`config.mk`:
```
export PLATFORM = ihp-sg13g2
export DESIGN_NAME = boot_loader
export DESIGN_NICKNAME = d
export VERILOG_FILES = /design/src/rtl/soc_pkg.sv /design/src/rtl/boot_loader.sv
export SDC_FILE = /design/constraint.sdc
export NUM_CORES = 1
export LEC_CHECK = 0
export ABC_AREA = 1
export BUFFER_PORTS_ARGS = -buffer_cell sg13g2_buf_2
export CAP_MARGIN = 25
export CORE_MARGIN = 20
export CORE_UTILIZATION = 45
export DETAILED_ROUTE_END_ITERATION = 8
export PLACE_DENSITY = 0.69
export SYNTH_ARGS = -nofsm -noshare
export SYNTH_HDL_FRONTEND = slang
export SYNTH_SLANG_ARGS = --single-unit
```
`constraint.sdc`:
```
create_clock -name clk -period 2.1 [get_ports clk]
set_clock_uncertainty 0.1 [all_clocks]
set_input_delay 0.21 -clock clk [delete_from_list [all_inputs] [get_ports clk]]
set_output_delay 0.21 -clock clk [all_outputs]
set_load 0.05 [all_outputs]
```
`src/rtl/soc_pkg.sv`:
```
// Shared SoC definitions: word width, boot ROM geometry and boot loader state encoding.
package soc_pkg;

    localparam int unsigned WORD_W         = 16;
    localparam int unsigned ROM_AW         = 5;
    localparam int unsigned BOOT_ROM_WORDS = 32;

    typedef logic [WORD_W-1:0] word_t;
    typedef logic [ROM_AW-1:0] rom_addr_t;

    typedef enum logic [2:0] {
        ST_IDLE  = 3'd0,
        ST_READ  = 3'd1,
        ST_CAPT  = 3'd2,
        ST_WRITE = 3'd3,
        ST_DONE  = 3'd4
    } boot_state_e;

    // Copy-in-progress states; drives the busy flag.
    function automatic logic state_is_busy(input boot_state_e s);
        return (s == ST_READ) || (s == ST_CAPT) || (s == ST_WRITE);
    endfunction

    // ROM fetch states; drives the ROM chip select.
    function automatic logic state_is_fetch(input boot_state_e s);
        return (s == ST_READ) || (s == ST_CAPT);
    endfunction

endpackage

```
`src/rtl/boot_loader.sv`:
```
// Boot loader: copies ROM_WORDS words from boot ROM into RAM at reset release or on start,
// keeping the CPU held until the copy is complete and accumulating a 16-bit checksum.
module boot_loader
    import soc_pkg::*;
#(
    parameter int unsigned        ROM_WORDS = BOOT_ROM_WORDS,
    parameter int unsigned        RAM_AW    = 12,
    parameter logic [RAM_AW-1:0]  RAM_BASE  = RAM_AW'(12'h000)
) (
    input  logic              clk,
    input  logic              rst_n,
    input  logic              start,
    output logic              rom_cs,
    output logic              rom_we,
    output logic [4:0]        rom_addr,
    input  logic [15:0]       rom_dout,
    output logic              ram_cs,
    output logic              ram_we,
    output logic [RAM_AW-1:0] ram_addr,
    output logic [15:0]       ram_din,
    input  logic              ram_ready,
    output logic              cpu_hold,
    output logic              busy,
    output logic              done,
    output logic [15:0]       checksum
);

    localparam rom_addr_t LAST_IDX = ROM_AW'(ROM_WORDS - 1);

    boot_state_e state_q, state_d;
    rom_addr_t   idx_q, idx_d;
    word_t       buf_q, buf_d;
    word_t       cks_d;

    logic              rom_cs_d;
    rom_addr_t         rom_addr_d;
    logic              ram_cs_d;
    logic              ram_we_d;
    logic [RAM_AW-1:0] ram_addr_d;
    word_t             ram_din_d;
    logic              cpu_hold_d;
    logic              busy_d;
    logic              done_d;

    // The ROM is read-only from this block.
    assign rom_we = 1'b0;

    // State and registered outputs; outputs are computed from next-state so they line up with state.
    always_ff @(posedge clk or negedge rst_n) begin
        if (!rst_n) begin
            state_q  <= ST_IDLE;
            idx_q    <= '0;
            buf_q    <= '0;
            checksum <= '0;
            rom_cs   <= 1'b0;
            rom_addr <= '0;
            ram_cs   <= 1'b0;
            ram_we   <= 1'b0;
            ram_addr <= '0;
            ram_din  <= '0;
            cpu_hold <= 1'b1;
            busy     <= 1'b0;
            done     <= 1'b0;
        end else begin
            state_q  <= state_d;
            idx_q    <= idx_d;
            buf_q    <= buf_d;
            checksum <= cks_d;
            rom_cs   <= rom_cs_d;
            rom_addr <= rom_addr_d;
            ram_cs   <= ram_cs_d;
            ram_we   <= ram_we_d;
            ram_addr <= ram_addr_d;
            ram_din  <= ram_din_d;
            cpu_hold <= cpu_hold_d;
            busy     <= busy_d;
            done     <= done_d;
        end
    end

    // Next-state, word index, capture buffer and checksum.
    always_comb begin
        state_d = state_q;
        idx_d   = idx_q;
        buf_d   = buf_q;
        cks_d   = checksum;
        unique case (state_q)
            ST_IDLE: begin
                state_d = ST_READ;
                idx_d   = '0;
                cks_d   = '0;
            end
            ST_READ: begin
                state_d = ST_CAPT;
            end
            ST_CAPT: begin
                buf_d   = rom_dout;
                cks_d   = checksum + rom_dout;
                state_d = ST_WRITE;
            end
            ST_WRITE: begin
                if (ram_ready) begin
                    if (idx_q == LAST_IDX) begin
                        state_d = ST_DONE;
                    end else begin
                        idx_d   = idx_q + ROM_AW'(1);
                        state_d = ST_READ;
                    end
                end
            end
            ST_DONE: begin
                if (start) begin
                    state_d = ST_READ;
                    idx_d   = '0;
                    cks_d   = '0;
                end
            end
            default: begin
                state_d = ST_IDLE;
            end
        endcase
    end

    // Output decode of the upcoming state; WRITE holds address/data stable while stalled.
    always_comb begin
        rom_cs_d   = state_is_fetch(state_d);
        rom_addr_d = idx_d;
        ram_cs_d   = 1'b0;
        ram_we_d   = 1'b0;
        ram_addr_d = '0;
        ram_din_d  = '0;
        busy_d     = state_is_busy(state_d);
        done_d     = (state_d == ST_DONE);
        cpu_hold_d = (state_d != ST_DONE);
        if (state_d == ST_WRITE) begin
            ram_cs_d   = 1'b1;
            ram_we_d   = 1'b1;
            ram_addr_d = RAM_BASE + RAM_AW'(idx_d);
            ram_din_d  = buf_d;
        end
    end

endmodule

```
==> results of run 1 <==
==> kinds of logic (layout without fill, tap and decap cells) <==
family,count (synthesis),after routing,share of synthesized area
other,1,8,0.00126
DFF,65,65,0.553
and+or+nand+nor,174,174,0.246
xor gates and xnor gates,4,4,0.0101
buffers and inverters,92,200,0.0938
AOI/OAI and AO/OA,56,56,0.0963
==> cells in the mapped netlist <==
master / n / area (µm²)
a21o_1: 12 / 152
a21oi_1: 14 / 127
a22oi_1: 2 / 21.7
and2_1: 2 / 18.1
buf_1: 13 / 94.3
buf_2: 1 / 9.07
buf_4: 1 / 14.5
dfrbpq_1: 65 / 3180
inv_1: 75 / 408
inv_2: 2 / 14.5
nand2_1: 66 / 479
nand2_2: 16 / 174
nand2b_1: 7 / 63.5
nand3_1: 21 / 191
nand3b_1: 4 / 50.8
nor2_1: 49 / 356
nor2_2: 1 / 10.9
nor2b_1: 3 / 27.2
nor3_1: 4 / 36.3
nor4_1: 1 / 10.9
o21ai_1: 28 / 254
tielo: 1 / 7.26
xor2_1: 4 / 58.1
==> worst max-delay path: stages <==
cell and delay [ns]:
dlygate4sd3_1 0.34, buf_2 0.09, nor2_2 0.04, o21ai_1 0.13, nand2_2 0.08, nand2_2 0.05
nand2_2 0.06, nand2_2 0.05, nand2_2 0.06, nand2_2 0.04, nand3_1 0.11, nand2_2 0.06
nand3_1 0.11, nand2_2 0.05, nand3_1 0.10, nand2_2 0.05, nand3_1 0.10, nand2_2 0.06
nand2_2 0.05, nand2_2 0.03, nand3_1 0.06, nand2_1 0.04
==> final cells by class <==
class,count,area [µm²]
clock inverter,15,81.6
sequential,65,3180
clock buffer,17,392
multi-input combinational,234,2030
inverter,77,423
timing repair buffer,91,811
fill,695,5390
tie,8,58.1
==> flip-flops by register name, indices dropped and copies added, names as in the netlist, 2 cells and up <==
register and count:
ram_addr 5, buf_q 16, idx_q 5, checksum 16, state_q 2, ram_din 16
==> stage by stage <==
| stage | setup WS, ns | power, µW |
|---|---|---|
| finish | 0.221 | 5270 |
| global placement | 0.280 | 4320 |
| global route | 0.0683 | 5580 |
| floorplan | 0.287 | 3820 |
| detailed placement | 0.254 | 4350 |
| CTS | 0.313 | 5320 |
==> worst paths after layout <==
| kind | slack, ns | cells after the start | to | startpoint |
|---|---|---|---|---|
| setup / recovery | 0.22 | 22 | checksum[14] | rom_dout[1] |
| min in group asynchronous | 0.37 | 2 | ram_din[11] | rst_n |
| max in group asynchronous | 0.96 | 4 | ram_addr[1] | rst_n |
| setup reg to reg | 0.29 | 20 | checksum[14] | checksum[0] |
| hold / removal | 0.03 | 4 | checksum[0] | rom_dout[0] |
| hold reg to reg | 0.22 | 2 | idx_q[1] | idx_q[1] |
==> per-layer routing <==
layer	routed length, µm	vias up	track usage
Metal3	4660	34	0.102
Metal4	178	0	0
Metal2	5670	1134	0.157
Metal1	-	1453	-
Metal5	0	-	0
==> timing repair <==
| item | in CTS | in global routing |
|---|---|---|
| gates resized for setup | 0 | 0 |
| hold buffers | 2 | 1 |
| setup endpoints to repair | 0 | 0 |
| endpoints found under the hold margin | 4 | 1 |
==> report_power, final <==
part	total (µW)	internal, µW	switching, µW
sequential	2460	2330	131
clock	952	594	357
combinational	1860	571	1290
total	5270	3490	1780
==> results.yml, run 1 <==
setup_path:
  critPathKind: "primary input to flop"
  cp_max_fo: 3
  critical_path_arrival_ns: 1.99
  required_ns: 2.21
  endpoint_kind: "flop"
  start_kind: "primary input"
grt:
  grt_overflow_total: 0
  grt_max_degree: 17
  track_usage: 0.0631
  antenna_found_initial: 0
  grt_pass1_vias: 2625
  grt_pass1_wl_mm: 16.5
timing:
  holdWs_ns: 0.0284
  relSlewSlack: 0.847
  setup_viol: 0
  fanout_violations: 1
  max_clock_freq_ghz: 0.532
  tightest_slew_ns: 0.384
  rsz0062_at_grt: "no"
  period_needed_ns: 1.88
  drv_slew: 0
  timing.final.crit_share: 0.895
  tns_ns: 0
  finalHoldViolations: 0
clocking:
  h-tree-depth: 4
  cts_max_path_buffers: 2
  clkSlewWorstSetupHoldPaths_ns: 0.03
  cts_setup_buffers: 0
  cts_root_buffer: "buf_4"
  cts_tree: "done"
  cts_buffers: 17
  worstSkewPairLatency_ns: 0.33
  clock_sinks: 65
finish:
  drive_gt1_frac: 0.205
  stdcell_count: 507
  syn2layout_area_growth_pct: 21.1
  mostFrequentLayoutCell: "inv_1"
  final_core_util: 0.564
  diodes: 0
  final_area_um2: 6980
  final_cell_mix: "inv_1, buf_2, nand2_1, dfrbpq_1, nor2_1"
  nets: 514
power_and_ir_drop:
  powerDensity_nw_per_um2: 755
  peakVddDrop_uv: 11100
  p_leak_uw: 0.374
floorplan:
  rows: 29
  initial_core_util: 0.466
  dieArea_um2: 23500
  ios: 76
  coreArea_um2: 12400
  taps: 0
  die_h_um: 153
  fp.dieW_um: 153
place:
  port_buffers: 67
  place_inst: 472
  gp_congestion: 0.508
  place_area_um2: 6460
  hpwlAfterDp_mm: 8.31
run_status:
  status: "finished, violations left"
  violations: "max-fanout violations"
routing:
  wl_per_cell_um: 20.7
  vias: 2621
  dr.pass1.iters: 4
  finalWirelength_mm: 10.5
  ant_nets: 0
  post-route-drc-count: 0
  via_per_inst: 5.17
  drt_iter0_drc: 118
min_path:
  hp-class: "primary input to flop"
logic_synthesis:
  ys_types: 23
  syn_avg_cell_area_um2: 14.7
  yosysSeqAreaShare: 0.553
  yosys_warnings: 1
  synth_area_um2: 5760
  syn_inst: 392
  synth-seq-cells: 65
run:
  drv_cap: 0
Note: power is estimated with default switching activity, not from simulation.
==> inputs of run 2 (changes only) <==
--- a/config.mk
+++ b/config.mk
@@ -9,9 +9,8 @@
 export BUFFER_PORTS_ARGS = -buffer_cell sg13g2_buf_2
 export CAP_MARGIN = 25
 export CORE_MARGIN = 20
-export CORE_UTILIZATION = 45
+export CORE_UTILIZATION = 25
 export DETAILED_ROUTE_END_ITERATION = 8
-export PLACE_DENSITY = 0.69
 export SYNTH_ARGS = -nofsm -noshare
 export SYNTH_HDL_FRONTEND = slang
 export SYNTH_SLANG_ARGS = --single-unit
==> run 2 against run 1 <==
  * The run still ends with max-fanout violations unresolved
  * Global-route usage down 1.7 points
  * Sequential cell count is the same
  * Sequential power barely moved
  * Combinational power is essentially flat
  * Largest power group unchanged
==> results.yml, run 2 (synthesis results as in run 1) <==
clocking:
  cts_buffers: 17
  cts_tree: "done"
  worstSkewPairLatency_ns: 0.29
  cts_max_path_buffers: 2
  cts-resized-gates: 0
  h-tree-depth: 4
  clock_sinks: 65
  cts_setup_buffers: 0
  cts_root_buffer: "buf_8"
  clkSlewWorstSetupHoldPaths_ns: 0.03
  ctsHoldBuffers: 0
routing:
  drt_iter0_drc: 84
  dr.pass1.iters: 4
  via_per_inst: 5.23
  finalWirelength_mm: 11.8
  vias: 2658
  wl_per_cell_um: 23.2
  ant_nets: 0
  post-route-drc-count: 0
floorplan:
  initial_core_util: 0.259
  dieArea_um2: 36800
  ios: 76
  rows: 39
  die_h_um: 192
  fp.dieW_um: 192
  taps: 0
  coreArea_um2: 22300
timing:
  setup_viol: 0
  drv_slew: 0
  max_clock_freq_ghz: 0.542
  timing.final.crit_share: 0.879
  holdWs_ns: 0.0612
  rsz0062_at_grt: "no"
  tightest_slew_ns: 0.429
  tns_ns: 0
  period_needed_ns: 1.85
  finalHoldViolations: 0
  relSlewSlack: 0.829
  fanout_violations: 1
finish:
  multi_input_area_um2: 2030
  syn2layout_area_growth_pct: 27.0
  diodes: 0
  fillerInstances: 1490
  final_area_um2: 7320
  drive_gt1_frac: 0.203
  mostFrequentLayoutCell: "inv_1"
  top_regs: "buf_q: 16 flops, checksum: 16 flops, ram_din: 16 flops"
  ff_latch_area_um2: 3180
  final_cell_mix: "inv_1, buf_2, nand2_1, dfrbpq_1, nor2_1"
  nets: 515
run_status:
  status: "finished, violations left"
  violations: "max-fanout violations"
min_path:
  min_to: "buf_q[15]"
  whs_path_depth: 3
  hp-start: "rom_dout[15]"
  hp-class: "primary input to flop"
setup_path:
  crit_family: "simple AND/OR/NAND/NOR gates"
  crit_buf_inv: 0
  critPathSlowestCell: "dfrbpq_1"
  r2r_slack_ns: 0.25
  r2r_cells: 20
  worst_path_most_repeated_cell: "nand2_2"
  r2r_end: "checksum[14]"
  required_ns: 2.18
  endpoint_kind: "flop"
  cp_max_fo: 3
  critPathKind: "flop to flop"
  critical_path_arrival_ns: 1.92
  start_kind: "flop"
  max_stage_delay_ns: 0.20
  path_cells: "nand2_2 > o21ai_1 > nand2_2 > nand2_2 > nand2_2 > nand2_2 > nand2_2 > nand2_2 > nand3_1 > nand2_2 > nand3_1 > nand2_2 > nand3_1 > nand2_2 > nand3_1 > nand2_2 > nand2_2 > nand2_2 > nand3_1 > nand2_1"
  r2r-start: "checksum[0]"
  cp.depth: 20
power_and_ir_drop:
  finalPower_uw: 5970
  peakVddDrop_uv: 24200
  p_leak_uw: 0.974
  powerDensity_nw_per_um2: 816
run:
  drv_cap: 0
place:
  port_buffers: 67
  place_area_um2: 6480
  gp_congestion: 0.501
  hpwlAfterDp_mm: 9.52
grt:
  antenna_found_initial: 0
  grt_overflow_total: 0
  grt_pass1_wl_mm: 18.2
  grt_pass1_vias: 2797
  track_usage: 0.0458
  grt_max_degree: 17
run 2: cell count changes in the layout (fill, tap and decap cells not counted):
| cell | before | now |
|---|---|---|
| buf_4 | 1 | 0 |
| buf_16 | 0 | 16 |
| buf_8 | 16 | 1 |
| dlygate4sd3_1 | 3 | 0 |
| buf_2 | 68 | 67 |
| buf_1 | 20 | 25 |
run 2: final cells by class:
| type | instances | area share |
|---|---|---|
| Sequential cell | 65 | 0.435 |
| Timing Repair Buffer | 92 | 0.108 |
| Multi-Input combinational cell | 234 | 0.278 |
| Clock buffer | 17 | 0.102 |
| Clock inverter | 15 | 0.0112 |
| Tie cell | 8 | 0.00794 |
| Inverter | 77 | 0.0578 |
run 2: metal layers:
layer | track usage | routed length [µm] | share of wire
Metal5 | 0 | 1 | 0.000085
Metal4 | 0 | 169 | 0.014
Metal3 | 0.0776 | 5430 | 0.46
Metal2 | 0.109 | 6180 | 0.52
run 2: worst max path at each step:
| stage | start | endpoint | slack (ns) |
|---|---|---|---|
| after CTS | checksum[0] | checksum[14] | 0.21 |
| after global placement | rom_dout[0] | checksum[14] | 0.23 |
| final | checksum[0] | checksum[14] | 0.25 |
| after floorplan | checksum[0] | checksum[14] | 0.29 |
| after detailed placement | rom_dout[0] | checksum[14] | 0.18 |
| after global routing | checksum[0] | checksum[14] | 0.04 |
run 2: tightest hold or removal path: cells and delay by family:
kind | cells | cell delay, ns
compound gates | 1 | 0.09
buf+inv | 2 | 0.09
run 2: power by group:
part / switching, µW / internal [µW]
clock: 466 / 1160
combinational: 1300 / 573
sequential: 139 / 2330
run 2: metrics by stage:
stage,cells,setup slack [ns],util
6_report,508,0.254,0.328
5_1_grt,508,0.0413,0.328
2_1_floorplan,399,0.287,-
4_1_cts,508,0.212,0.328
3_3_place_gp,476,0.228,0.291
3_5_place_dp,476,0.184,0.291
==> inputs of run 3 (changes only) <==
--- a/config.mk
+++ b/config.mk
@@ -8,6 +8,7 @@
 export ABC_AREA = 1
 export BUFFER_PORTS_ARGS = -buffer_cell sg13g2_buf_2
 export CAP_MARGIN = 25
+export CORE_ASPECT_RATIO = 0.6
 export CORE_MARGIN = 20
 export CORE_UTILIZATION = 25
 export DETAILED_ROUTE_END_ITERATION = 8
==> run 3 against run 2 <==
  * The flow still finishes with violations (max-fanout violations)
  * Sequential share of layout area up 0.076 points
  * Clock power hardly changed
  * Via count is 2.7% higher
  * Sequential cell count unchanged
  * Critical endpoint unchanged
  * Cell area down 0.17%
  * Critical path type unchanged
  * First-iteration DRC count fell by 18%
  * Sequential power is essentially flat
  * Highest routed layer is now Metal4
  * Utilization is 0.063 points higher
  * Largest power group unchanged
==> results.yml, run 3 (synthesis results as in run 1) <==
clocking:
  cts_setup_buffers: 0
  worstSkewPairLatency_ns: 0.29
  cts_tree: "done"
  cts_max_path_buffers: 2
  clkSlewWorstSetupHoldPaths_ns: 0.03
  cts_buffers: 17
  clock_sinks: 65
  ctsHoldBuffers: 0
  cts-resized-gates: 0
  h-tree-depth: 4
  cts_root_buffer: "buf_8"
place:
  hpwlAfterDp_mm: 9.95
  port_buffers: 67
  place_area_um2: 6470
  gp_congestion: 0.494
setup_path:
  r2r_end: "checksum[14]"
  r2r_slack_ns: 0.26
  start_kind: "flop"
  critPathKind: "flop to flop"
  r2r-start: "checksum[0]"
  required_ns: 2.17
  cp_max_fo: 3
  endpoint_kind: "flop"
  critical_path_arrival_ns: 1.91
  r2r_cells: 20
floorplan:
  die_h_um: 158
  dieArea_um2: 37200
  taps: 0
  initial_core_util: 0.259
  ios: 76
  rows: 30
  fp.dieW_um: 236
  coreArea_um2: 22200
timing:
  max_clock_freq_ghz: 0.545
  rsz0062_at_grt: "no"
  drv_slew: 0
  relSlewSlack: 0.888
  finalHoldViolations: 0
  period_needed_ns: 1.84
  fanout_violations: 1
  tns_ns: 0
  setup_viol: 0
  tightest_slew_ns: 0.281
  timing.final.crit_share: 0.874
  holdWs_ns: 0.0383
finish:
  drive_gt1_frac: 0.208
  final_core_util: 0.329
  nets: 512
  diodes: 0
  top_regs: "buf_q: 16 flops, checksum: 16 flops, ram_din: 16 flops"
  final_cell_mix: "inv_1, buf_2, nand2_1, dfrbpq_1, nor2_1"
  mostFrequentLayoutCell: "inv_1"
  final_area_um2: 7300
  syn2layout_area_growth_pct: 26.7
routing:
  via_per_inst: 5.40
  vias: 2729
  post-route-drc-count: 0
  finalWirelength_mm: 12.6
  wl_per_cell_um: 24.9
  dr.pass1.iters: 4
  drt_iter0_drc: 69
  ant_nets: 0
power_and_ir_drop:
  peakVddDrop_uv: 9730
  powerDensity_nw_per_um2: 825
  finalPower_uw: 6020
  p_leak_uw: 0.970
run_status:
  violations: "max-fanout violations"
  status: "finished, violations left"
grt:
  grt_pass1_wl_mm: 19.6
  antenna_found_initial: 0
  grt_max_degree: 17
  grt_pass1_vias: 2991
  track_usage: 0.0475
  grt_overflow_total: 0
run:
  drv_cap: 0
min_path:
  hp-class: "primary input to asynchronous set/reset pin"
[run 3: changes by cell type in the layout (fill, tap and decap cells not counted)]
cell / previous run / this run
buf_1: 25 / 20
buf_2: 67 / 68
buf_4: 0 / 1
[run 3: report_power, final]
| part | internal [µW] | switching, µW | total [µW] |
|---|---|---|---|
| Clock | 1160 | 481 | 1640 |
| Combinational | 576 | 1330 | 1910 |
| Sequential | 2330 | 145 | 2480 |
[run 3: worst max-delay path, stage by stage (launching register included)]
cell and delay, ns:
dfrbpq_1 0.20, nand2_2 0.08, o21ai_1 0.14, nand2_2 0.08
nand2_2 0.05, nand2_2 0.06, nand2_2 0.05, nand2_2 0.06
nand2_2 0.04, nand3_1 0.11, nand2_2 0.05, nand3_1 0.12
nand2_2 0.06, nand3_1 0.12, nand2_2 0.06, nand3_1 0.11
nand2_2 0.06, nand2_2 0.05, nand2_2 0.03, nand3_1 0.06
nand2_1 0.04
[run 3: metrics by stage]
step                      instances  setup WS, ns
after global placement          473         0.241
final                           505         0.264
after CTS                       505         0.244
after floorplan                 399         0.287
after global routing            505        0.0243
after detailed placement        473         0.205
[run 3: cell type report]
cell class | count | area, µm²
tie cells | 8 | 58.1
fillers | 1479 | 14900
clock buffers | 17 | 749
clock inverters | 15 | 81.6
multi-input cells | 234 | 2030
repair buffers | 89 | 777
inverters | 77 | 423
flip-flops and latches | 65 | 3180
[run 3: worst max-delay path by stage]
stage	from	to	slack, ns	cells after the start
2_1_floorplan	checksum[0]	checksum[14]	0.29	20
3_3_place_gp	rom_dout[0]	checksum[14]	0.24	21
3_5_place_dp	rom_dout[0]	checksum[15]	0.21	21
4_1_cts	checksum[0]	checksum[15]	0.24	20
5_1_grt	checksum[0]	checksum[15]	0.02	20
6_report	checksum[0]	checksum[14]	0.26	20
[run 3: metal layers]
layer | vias to the layer above | routed length (µm) | GRT usage
Metal1 | 1451 | - | -
Metal5 | - | 0 | 0
Metal2 | 1235 | 5990 | 0.104
Metal4 | 0 | 196 | 0
Metal3 | 43 | 6410 | 0.0878
